===== src/rtl/fifo_pkg.sv =====
// Shared definitions for the synchronous FIFO family: output-mode
// constants and the level/pointer width helpers.
package fifo_pkg;

    localparam int FIFO_MODE_STD  = 0;
    localparam int FIFO_MODE_FWFT = 1;

    // Occupancy counter width: must represent 0..depth inclusive.
    function automatic int fifo_lw(input int depth);
        return $clog2(depth + 1);
    endfunction

    // Pointer width: addresses 0..depth-1, never narrower than one bit.
    function automatic int fifo_pw(input int depth);
        int w;
        w = $clog2(depth);
        return (w < 1) ? 1 : w;
    endfunction

endpackage


===== src/rtl/fifo_ram.sv =====
// DEPTH x WIDTH storage: one synchronous write port, one asynchronous
// read port. Contents are not reset.
module fifo_ram #(
    parameter int WIDTH = 32,
    parameter int DEPTH = 10,
    parameter int AW    = 4
) (
    input  logic             CLOCK_50,
    input  logic             we,
    input  logic [AW-1:0]    wr_addr,
    input  logic [WIDTH-1:0] wr_data,
    input  logic [AW-1:0]    rd_addr,
    output logic [WIDTH-1:0] rd_data
);

    logic [WIDTH-1:0] mem [DEPTH];

    // Write port: store the word on an accepted write.
    always_ff @(posedge CLOCK_50) begin
        if (we) begin
            mem[wr_addr] <= wr_data;
        end
    end

    // Read port: combinational lookup of the addressed entry.
    always_comb begin
        rd_data = mem[rd_addr];
    end

endmodule


===== src/rtl/sync_fifo_ext.sv =====
// Parametrised synchronous FIFO with registered or first-word-fall-through
// output, occupancy count, programmable almost flags, flush and sticky
// overflow/underflow error flags. Depth need not be a power of two.
module sync_fifo_ext
    import fifo_pkg::*;
#(
    parameter int WIDTH    = 32,
    parameter int DEPTH    = 10,
    parameter int FWFT     = 0,
    parameter int AF_LEVEL = DEPTH - 1,
    parameter int AE_LEVEL = 1,
    localparam int LW      = fifo_lw(DEPTH),
    localparam int PW      = fifo_pw(DEPTH)
) (
    input  logic             CLOCK_50,
    input  logic             RST_N,
    input  logic             flush,
    input  logic [WIDTH-1:0] data_in,
    input  logic             write,
    input  logic             read,
    output logic [WIDTH-1:0] data_out,
    output logic             data_valid,
    output logic             empty,
    output logic             full,
    output logic             almost_empty,
    output logic             almost_full,
    output logic [LW-1:0]    level,
    output logic             overflow,
    output logic             underflow,
    input  logic             err_clear
);

    logic [PW-1:0]    wr_ptr;
    logic [PW-1:0]    rd_ptr;
    logic [LW-1:0]    level_q;
    logic             wr_acc;
    logic             rd_acc;
    logic [WIDTH-1:0] rd_data;

    // Accept decisions from pre-edge state; flush suppresses both transfers.
    always_comb begin
        wr_acc = write & ~full  & ~flush;
        rd_acc = read  & ~empty & ~flush;
    end

    // Status flags decoded directly from the registered level.
    always_comb begin
        empty        = (level_q == '0);
        full         = (level_q == LW'(DEPTH));
        almost_empty = (int'(level_q) <= AE_LEVEL);
        almost_full  = (int'(level_q) >= AF_LEVEL);
        level        = level_q;
    end

    // Pointers and level: explicit wrap at DEPTH-1 so odd depths work.
    always_ff @(posedge CLOCK_50) begin
        if (!RST_N || flush) begin
            wr_ptr  <= '0;
            rd_ptr  <= '0;
            level_q <= '0;
        end else begin
            if (wr_acc) begin
                wr_ptr <= (wr_ptr == PW'(DEPTH - 1)) ? '0 : wr_ptr + PW'(1);
            end
            if (rd_acc) begin
                rd_ptr <= (rd_ptr == PW'(DEPTH - 1)) ? '0 : rd_ptr + PW'(1);
            end
            case ({wr_acc, rd_acc})
                2'b10:   level_q <= level_q + LW'(1);
                2'b01:   level_q <= level_q - LW'(1);
                default: level_q <= level_q;
            endcase
        end
    end

    // Sticky error flags: a new error outranks a coincident clear; flush
    // leaves them alone.
    always_ff @(posedge CLOCK_50) begin
        if (!RST_N) begin
            overflow  <= 1'b0;
            underflow <= 1'b0;
        end else begin
            overflow  <= (write & full)  | (overflow  & ~err_clear);
            underflow <= (read  & empty) | (underflow & ~err_clear);
        end
    end

    fifo_ram #(
        .WIDTH (WIDTH),
        .DEPTH (DEPTH),
        .AW    (PW)
    ) u_ram (
        .CLOCK_50 (CLOCK_50),
        .we       (wr_acc),
        .wr_addr  (wr_ptr),
        .wr_data  (data_in),
        .rd_addr  (rd_ptr),
        .rd_data  (rd_data)
    );

    if (FWFT == FIFO_MODE_FWFT) begin : g_fwft
        // Head entry is presented combinationally while the FIFO is non-empty.
        always_comb begin
            data_out   = rd_data;
            data_valid = ~empty;
        end
    end else begin : g_std
        logic [WIDTH-1:0] dout_q;
        logic             dvalid_q;

        // Registered read: load the head on an accepted read, pulse valid.
        always_ff @(posedge CLOCK_50) begin
            if (!RST_N) begin
                dout_q   <= '0;
                dvalid_q <= 1'b0;
            end else begin
                if (rd_acc) begin
                    dout_q <= rd_data;
                end
                dvalid_q <= rd_acc;
            end
        end

        // Drive outputs from the read register.
        always_comb begin
            data_out   = dout_q;
            data_valid = dvalid_q;
        end
    end

endmodule


===== config.mk =====
export PLATFORM = asap7
export DESIGN_NAME = sync_fifo_ext
export DESIGN_NICKNAME = d
export VERILOG_FILES = /design/src/rtl/fifo_pkg.sv /design/src/rtl/fifo_ram.sv /design/src/rtl/sync_fifo_ext.sv
export SDC_FILE = /design/constraint.sdc
export NUM_CORES = 1
export LEC_CHECK = 0
export ABC_CLOCK_PERIOD_IN_PS = 670
export BUFFER_PORTS_ARGS = -buffer_cell BUFx2_ASAP7_75t_R
export CAP_MARGIN = 5
export CORE_AREA = 1 1 22.4 22.6
export CORNER = WC
export CTS_BUF_LIST = BUFx8_ASAP7_75t_R
export CTS_CLUSTER_DIAMETER = 20
export DETAILED_ROUTE_END_ITERATION = 16
export DIE_AREA = 0 0 23.4 23.6
export GPL_TIMING_DRIVEN = 0
export PLACE_DENSITY = 0.79
export SLEW_MARGIN = 20
export SYNTH_ARGS = -nofsm -noshare
export SYNTH_HDL_FRONTEND = slang
export SYNTH_SLANG_ARGS = --single-unit

===== constraint.sdc =====
# times in ps, capacitances in fF
create_clock -name CLOCK_50 -period 670 [get_ports CLOCK_50]
set_input_delay 134 -clock CLOCK_50 [delete_from_list [all_inputs] [get_ports CLOCK_50]]
set_output_delay 134 -clock CLOCK_50 [all_outputs]
set_load 5 [all_outputs]

==> impl_metrics.yaml, run 1 <==
synth:
  yosysSeqAreaShare_pct: 43.0
  yosys.cell_types.count: 37
  ys_ff_latch: 367
  yosys_most_used_dff: "DFFHQNx1"
  synth.net_count: 1968
  yosys_warnings: 1
  async_flop_share_pct: 0
  synth.avg_cell_area_sq_um: 0.129
  netlist_instances: 1930
  syn_area_sq_um: 249
worst_setup_path:
  crit_chain: "INVx2 -> OR4x2 -> BUFx6f -> INVx3 -> BUFx2"
  start_kind: "register"
  worst_ep_arrival_time_ps: 462
  critical_path_class: "register to primary output"
  cpPeakStageDelay_ps: 114
  cpLargestDelayFamily: "buffers and inverters"
  crit_slowest_cell: "DFFHQNx1"
  worstPathMaxFanout: 10
  worstPathRequired_ps: 536
  worst-path-buf-inv: 4
  cp-end-kind: "primary output"
pwr:
  vdd_drop_max_mv: 2.14
  leakagePower_nw: 3630
  power_density_nw_per_um2: 4210
die:
  die_w_um: 23.4
  io_pins: 81
  die_y_um: 23.6
  die_area_sq_um: 552
  start_util_pct: 54.7
  coreArea_sq_um: 455
  fp-row-count: 79
cells_and_area:
  syn2layout_area_growth_pct: 7.56
  finalNonFillerCells: 2213
  final_cell_area_sq_um: 268
  nets: 2062
  fin_util_pct: 58.8
  antennaDiodeCount: 0
  fill_cells: 2320
  drive_above_1_share_pct: 30.0
global_routing:
  busiest_layer: "M2"
  first_global_vias: 16000
  grt_max_degree: 12
  grt.overflow.total: 0
  grt_usage_pct: 13.5
  grtUsagem3_pct: 27.7
  grt_pass1_wl_um: 9240
  m2_usage_pct: 30.6
  m4_usage_pct: 4.21
job:
  drv_cap: 0
placement:
  gp_congestion: 0.619
  hpwlAfterDp_um: 4440
  portBuffers: 47
  place_inst: 2135
  placed_cell_area_sq_um: 257
route:
  antenna_left: 0
  routed_wl_um: 6370
  avgRoutedWirePerCell_um: 2.88
  drt_iter0_drc: 385
  drc: 0
  firstDrtPassIters: 4
  vias_per_cell: 8.16
  via_count: 18100
clocking:
  insertion_delay_ps: 125
  root_buffer: "BUFx8"
  cts_made_buffers: 45
  htreeDepth: 2
  cts_setup_buffers: 0
  cts_buffer_depth: 3
  hold_buffers: 0
  cts_tree: "done"
  path_clk_slew_ps: 24
  cts_resized: 0
  numClockSinks: 367
timing:
  tns_ps: 0
  setup_viol: 0
  fmax_mhz: 1680
  finClkSkew_ps: 10.3
  worstMarginPinSlew_ps: 135
  drv_slew: 0
  finalHoldViolCount: 0
  rsz0062_at_grt: "false"
  slew_headroom_pct: 57.9
  fin_crit_ps: 596
  whs_ps: 64.5
  final.period_utilization_pct: 89.0
outcome:
  outcome: "finished clean"
min_path:
  hold_path.class: "input pin to register"
## flip-flops by register name (all words and copies together), names as in the netlist
signal      count
rd_ptr          4
underflow       1
level           4
data_out       32
wr_ptr          4
overflow        1
u_ram.mem     320
data_valid      1
## worst paths after layout
path | depth (start not counted) | from | slack [ps] | end
worst min-delay path | 2 | data_in[31] | 64 | u_ram.mem[0][31]
worst min register to register | 2 | u_ram.mem[1][3] | 97 | u_ram.mem[1][3]
worst max-delay path | 5 | level[2] | 74 | full
worst max register to register | 7 | rd_ptr[1] | 164 | data_out[24]
## cell usage in the layout, fill, tap and decap left out, types with 12 or more instances in the layout
cell type / count
NAND2x1: 106
INVx1: 160
AO21x1: 315
OR3x1: 44
NOR2x1: 197
BUFx6f: 14
AND2x2: 44
AO221x1: 20
AND3x1: 57
DFFHQNx1: 367
BUFx8: 55
AO21x2: 40
OAI21x1: 45
AOI21x1: 101
OR2x2: 43
BUFx2: 173
BUFx4f: 12
OA21x2: 84
BUFx3: 35
OA211x2: 86
## worst reg2reg max path, stage delays in order (launching register included)
cell and delay, ps:
DFFHQNx1 77, BUFx2 48, BUFx3 63, NOR2x1 68
BUFx2 75, OA211x2 77, AO221x1 53, OA21x2 39
## where the power goes
part / switching (mW) / internal, mW
Sequential: 0.0227 / 0.563
Combinational: 0.0631 / 0.0698
Clock: 0.184 / 0.222
## area by class of cell
type                    count  area [sq um]  share of cell area, %
multi-input cells        1224           119                   44.3
flip-flops and latches    367           107                   40.0
clock buffers              55          9.62                   3.59
inverters                 148          6.58                   2.46
plain buffers             191          16.7                   6.25
clock inverters            23          1.17                  0.436
well taps                 158          4.61                   1.72
repair buffers             47          3.43                   1.28
## Yosys cell counts, types with 2 or more instances
cell | instances | area (sq um)
NAND2x1 | 106 | 9.27
NOR2x1 | 197 | 17.2
INVx1 | 144 | 6.30
BUFx12f | 4 | 1.05
INVx2 | 2 | 0.117
AO21x1 | 315 | 27.6
BUFx3 | 35 | 3.06
OA21x2 | 84 | 8.57
AO21x2 | 40 | 4.08
AO32x1 | 2 | 0.233
OA211x2 | 86 | 10.0
BUFx2 | 126 | 9.19
NOR3x1 | 2 | 0.321
AND2x2 | 44 | 3.85
NAND2x2 | 2 | 0.292
OR4x1 | 3 | 0.306
AOI21x1 | 101 | 11.8
OR3x1 | 44 | 3.85
AO33x2 | 8 | 1.17
DFFHQNx1 | 367 | 107
OR2x2 | 43 | 3.76
BUFx6f | 14 | 2.04
AND3x1 | 57 | 4.99
AO221x1 | 20 | 2.92
BUFx4f | 12 | 1.40
XNOR2x2 | 3 | 0.481
AOI22x1 | 4 | 0.583
AND4x1 | 8 | 0.816
AND5x1 | 5 | 0.583
OAI21x1 | 45 | 5.25
## logic make-up (layout without fill, tap and decap cells)
group | after synthesis | after routing | synth area share (%)
AND/OR/NAND/NOR | 514 | 514 | 18.3
flip-flops | 367 | 367 | 43.0
AO/OA/AOI/OAI | 707 | 707 | 29.1
buffers and inverters | 339 | 464 | 9.37
XOR/XNOR | 3 | 3 | 0.193
## through the flow
step | worst slack [ps] | power (mW)
5_1_grt | 51.0 | 1.15
2_1_floorplan | 213 | 0.716
3_5_place_dp | 145 | 0.737
4_1_cts | 70.0 | 1.13
3_3_place_gp | 151 | 0.735
6_report | 74.0 | 1.13
## per-layer routing
layer  vias to the layer above  routed length, um
M7                           -                  0
M6                           0                  0
M1                        6680                  -
M2                        9766               2190
M4                         149                898
M3                        1465               3070
M5                           0                204
(Power assumes the default switching activity.)
==> run 2, diff against run 1 <==
PLACE_DENSITY = 0.74   (was 0.79)
==> run 2 against run 1 <==
Compared with the run above:
- combinational power barely moved
- sequential cell count did not move
- fmax barely moved
- sequential share of layout area rose by 0.061 points
- critical path depth did not move
- sequential power barely moved
- worst setup slack got worse by 0.16 ps
- clock skew fell by 1.4 ps
- design area fell by 0.15%
- clock power fell by 3%
- critical endpoint unchanged
- register-to-register slack improved by 14 ps
==> impl_metrics.yaml, run 2 (synthesized netlist as in run 1, its figures left out) <==
clocking:
  path_clk_slew_ps: 23
  cts_setup_buffers: 0
  hold_buffers: 0
  cts_made_buffers: 45
  cts_resized: 0
  cts_buffer_depth: 3
  insertion_delay_ps: 125
  numClockSinks: 367
  cts_tree: "done"
  htreeDepth: 2
  root_buffer: "BUFx8"
timing:
  fin_crit_ps: 596
  finClkSkew_ps: 8.91
  fmax_mhz: 1680
  final.period_utilization_pct: 89.0
  finalHoldViolCount: 0
  setup_ws_ps: 73.9
  slew_headroom_pct: 56.7
  rsz0062_at_grt: "false"
  tns_ps: 0
  setup_viol: 0
  drv_slew: 0
  whs_ps: 63.3
  worstMarginPinSlew_ps: 138
pwr:
  vdd_drop_max_mv: 2.12
  leakagePower_nw: 3620
  power_density_nw_per_um2: 4170
  cell_internal_pwr_mw: 0.844
  p_seq_share_pct: 52.5
  switching_share_pct: 24.0
  pwr-share-comb_pct: 12.1
  pwr-share-clk_pct: 35.3
  power_switching_mw: 0.268
placement:
  portBuffers: 47
  gp_congestion: 0.624
  hpwlAfterDp_um: 4500
  pre_cts_ws_ps: 149
die:
  coreArea_sq_um: 455
  die_w_um: 23.4
  fp-row-count: 79
  io_pins: 81
  start_util_pct: 54.7
  die_area_sq_um: 552
  die_y_um: 23.6
cells_and_area:
  layout_commonest_cell: "DFFHQNx1"
  largest_reg_flops: 320
  top_register: "u_ram.mem"
  nets: 2062
  final_cell_mix: "DFFHQNx1 (367), AO21x1 (315), NOR2x1 (197)"
  antennaDiodeCount: 0
  syn2layout_area_growth_pct: 7.40
  drive_above_1_share_pct: 29.9
  fill_cells: 2394
job:
  drv_cap: 0
worst_setup_path:
  cp-end-kind: "primary output"
  worst-path-buf-inv: 4
  crit_start: "level[2]"
  cpPeakStageDelay_ps: 114
  crit_chain: "INVx2 -> OR4x2 -> BUFx6f -> INVx3 -> BUFx2"
  crit_slowest_cell: "DFFHQNx1"
  critical_path_class: "register to primary output"
  worst_ep_arrival_time_ps: 462
  worstPathMaxFanout: 10
  worstPathRequired_ps: 536
  start_kind: "register"
  r2r_start: "rd_ptr[1]"
  cpLargestDelayFamily: "buffers and inverters"
  r2r_cells: 7
  cp.depth: 5
global_routing:
  first_global_vias: 16100
  grt_max_degree: 13
  grt_usage_pct: 13.7
  grt_pass1_wl_um: 9390
  grt.overflow.total: 0
min_path:
  hold_path.class: "input pin to register"
  min_from: "data_in[28]"
  hold_depth: 2
route:
  via_count: 18100
  drc: 0
  drt_iter0_drc: 317
  firstDrtPassIters: 4
  routed_wl_um: 6440
  vias_per_cell: 8.20
  avgRoutedWirePerCell_um: 2.91
  antenna_left: 0
outcome:
  outcome: "finished clean"
-- run 2: final timing paths --
check / slack (ps) / endpoint
setup / recovery: 74 / full
hold / removal: 63 / u_ram.mem[3][28]
setup reg to reg: 178 / data_out[24]
hold reg to reg: 97 / u_ram.mem[4][27]
-- run 2: metrics by stage --
step                      instance area, sq um  cells  total power [mW]  util [%]
after floorplan                            249   1930             0.716         -
after global placement                     257   2135             0.735      56.5
after detailed placement                   257   2135             0.737      56.5
after CTS                                  267   2212              1.12      58.8
after global routing                       267   2212              1.14      58.8
final                                      267   2212              1.12      58.8
-- run 2: routing by layer --
metal | track usage, % | wire length, um | vias up
M1 | - | - | 6679
M4 | 4.39 | 820 | 170
M7 | 0 | 0 | -
M2 | 31.6 | 2360 | 9952
M5 | 3.21 | 215 | 2
M3 | 27.7 | 3050 | 1329
M6 | 0 | 0 | 0
-- run 2: area by class of cell --
class                   instances  area [sq um]  share of cell area, %
flip-flops and latches        367           107                   40.0
clock buffers                  52          9.10                   3.40
well taps                     158          4.61                   1.72
repair buffers                 47          3.43                   1.28
multi-input cells            1224           119                   44.4
plain buffers                 191          16.7                   6.26
inverters                     148          6.58                   2.46
clock inverters                25          1.28                  0.480
-- run 2: power by group through the flow --
stage	combinational, mW	clock [mW]	sequential [mW]
after global placement	0.133	0	0.602
after CTS	0.135	0.395	0.586
after global routing	0.141	0.413	0.588
final	0.135	0.394	0.586
after floorplan	0.115	0	0.601
after detailed placement	0.134	0	0.603
==> run 3, diff against run 2 <==
REMOVE_ABC_BUFFERS = 1   (was default)
==> run 3 against run 2 <==
Compared with the run above:
- fmax fell by 7.7%
- largest power group unchanged
- utilization rose by 0.66 points
- sequential share of layout area down 0.39 points
- clock-buffer cell count is 2 higher
==> impl_metrics.yaml, run 3 (synthesized netlist as in run 1, its figures left out) <==
outcome:
  outcome: "finished clean"
route:
  drt_iter0_drc: 430
  routed_wl_um: 5110
  via_count: 16800
  wl_m2_um: 1980
  wl_m3_um: 2510
  drc: 0
  vias_per_cell: 7.77
  avgRoutedWirePerCell_um: 2.37
  highest_layer: "M5"
  firstDrtPassIters: 4
  wl_m4_um: 507
  antenna_left: 0
global_routing:
  grt_max_degree: 46
  grt.overflow.total: 0
  grt_usage_pct: 11.0
  grt_pass1_wl_um: 7980
  first_global_vias: 15300
timing:
  fmax_mhz: 1550
  worstMarginPinSlew_ps: 232
  finClkSkew_ps: 7.58
  tns_ps: 0
  finalHoldViolCount: 0
  final.period_utilization_pct: 96.4
  rsz0062_at_grt: "false"
  slew_headroom_pct: 27.4
  drv_slew: 0
  whs_ps: 65.7
  fin_crit_ps: 646
  setup_viol: 0
die:
  coreArea_sq_um: 455
  die_area_sq_um: 552
  die_w_um: 23.4
  io_pins: 81
  die_y_um: 23.6
  fp-row-count: 79
  start_util_pct: 54.7
worst_setup_path:
  cpLargestDelayFamily: "buffers and inverters"
  worst_ep_arrival_time_ps: 744
  r2r_start: "level[0]"
  cp-end-kind: "register"
  cpPeakStageDelay_ps: 118
  critical_path_class: "register to register"
  worstPathMaxFanout: 16
  cp.depth: 10
  crit_end: "u_ram.mem[4][2]"
  start_kind: "register"
  r2r_cells: 10
  crit_slowest_cell: "DFFHQNx2"
  worstPathRequired_ps: 768
  crit_chain: "INVx4 -> OR4x2 -> AND4x2 -> BUFx6f -> BUFx4f -> BUFx4f -> NAND2x2 -> BUFx6f -> BUFx10 -> AO21x1"
  crit_start: "level[0]"
  r2r_end: "u_ram.mem[4][2]"
  reg2reg_slack_ps: 24
  worst-path-buf-inv: 6
pwr:
  pwr-share-clk_pct: 35.2
  leakagePower_nw: 3840
  switching_share_pct: 23.1
  power_switching_mw: 0.256
  power_density_nw_per_um2: 4110
  pwr-share-comb_pct: 12.0
  vdd_drop_max_mv: 2.06
  p_seq_share_pct: 52.8
  cell_internal_pwr_mw: 0.851
  finalPower_mw: 1.11
clocking:
  numClockSinks: 367
  cts_made_buffers: 45
  root_buffer: "BUFx8"
  cts_buffer_depth: 3
  cts_tree: "done"
  htreeDepth: 2
  hold_buffers: 0
  path_clk_slew_ps: 22
  insertion_delay_ps: 121
min_path:
  hold_depth: 2
  min_from: "data_in[29]"
  hold_path.class: "input pin to register"
cells_and_area:
  final_cell_mix: "DFFHQNx1 (362), AO21x1 (315), NOR2x1 (197)"
  top_register: "u_ram.mem"
  nets: 2011
  antennaDiodeCount: 0
  syn2layout_area_growth_pct: 8.60
  drive_above_1_share_pct: 28.3
  finalNonFillerCells: 2158
  fill_cells: 2288
  layout_commonest_cell: "DFFHQNx1"
  largest_reg_flops: 320
placement:
  portBuffers: 80
  place_inst: 2082
  gp_congestion: 0.526
  hpwlAfterDp_um: 3370
job:
  drv_cap: 0
## run 3: cell types whose count changed in the layout (fill, tap and decap cells not counted), sizes merged
cell | before | now
INV | 173 | 168
BUF | 290 | 241
## run 3: worst min-delay path by stage
stage                                  end  slack [ps]
after detailed placement  u_ram.mem[1][15]          96
after CTS                 u_ram.mem[1][24]          61
after global routing      u_ram.mem[1][24]          59
final                     u_ram.mem[9][29]          66
after floorplan            u_ram.mem[1][0]          94
after global placement     u_ram.mem[1][5]          96
## run 3: through the flow
| step | util [%] | area (sq um) | setup WS [ps] |
|---|---|---|---|
| global placement | 53.3 | 243 | -1812 |
| floorplan | - | 232 | -1189 |
| CTS | 59.3 | 270 | 10.5 |
| detailed placement | 57.0 | 260 | -25.8 |
| global route | 59.4 | 270 | 12.1 |
| finish | 59.4 | 270 | 23.9 |
## run 3: what timing repair did
action,CTS,global route
endpoints found under the setup margin,47,15
setup buffers,0,0
gates resized for setup,2,1
## run 3: final cells by class
| cell class | instances | area, sq um | share of cell area, % |
|---|---|---|---|
| clock buffers | 54 | 9.45 | 3.50 |
| flip-flops and latches | 367 | 107 | 39.6 |
| well taps | 158 | 4.61 | 1.70 |
| inverters | 148 | 6.66 | 2.47 |
| multi-input cells | 1224 | 119 | 43.9 |
| repair buffers | 187 | 22.9 | 8.47 |
| clock inverters | 20 | 0.904 | 0.334 |
## run 3: power groups by stage
stage | clock (mW) | sequential [mW] | combinational (mW)
after floorplan | 0 | 0.602 | 0.104
after global placement | 0 | 0.604 | 0.126
after detailed placement | 0 | 0.603 | 0.132
after CTS | 0.394 | 0.587 | 0.133
after global routing | 0.413 | 0.588 | 0.140
final | 0.392 | 0.587 | 0.133
## run 3: routing by layer
metal  vias up  GRT usage (%)
M1        6574              -
M2        9131           26.2
M3         933           22.8
M4         128           2.29
M5           0           2.21
M6           0              0
M7           -              0
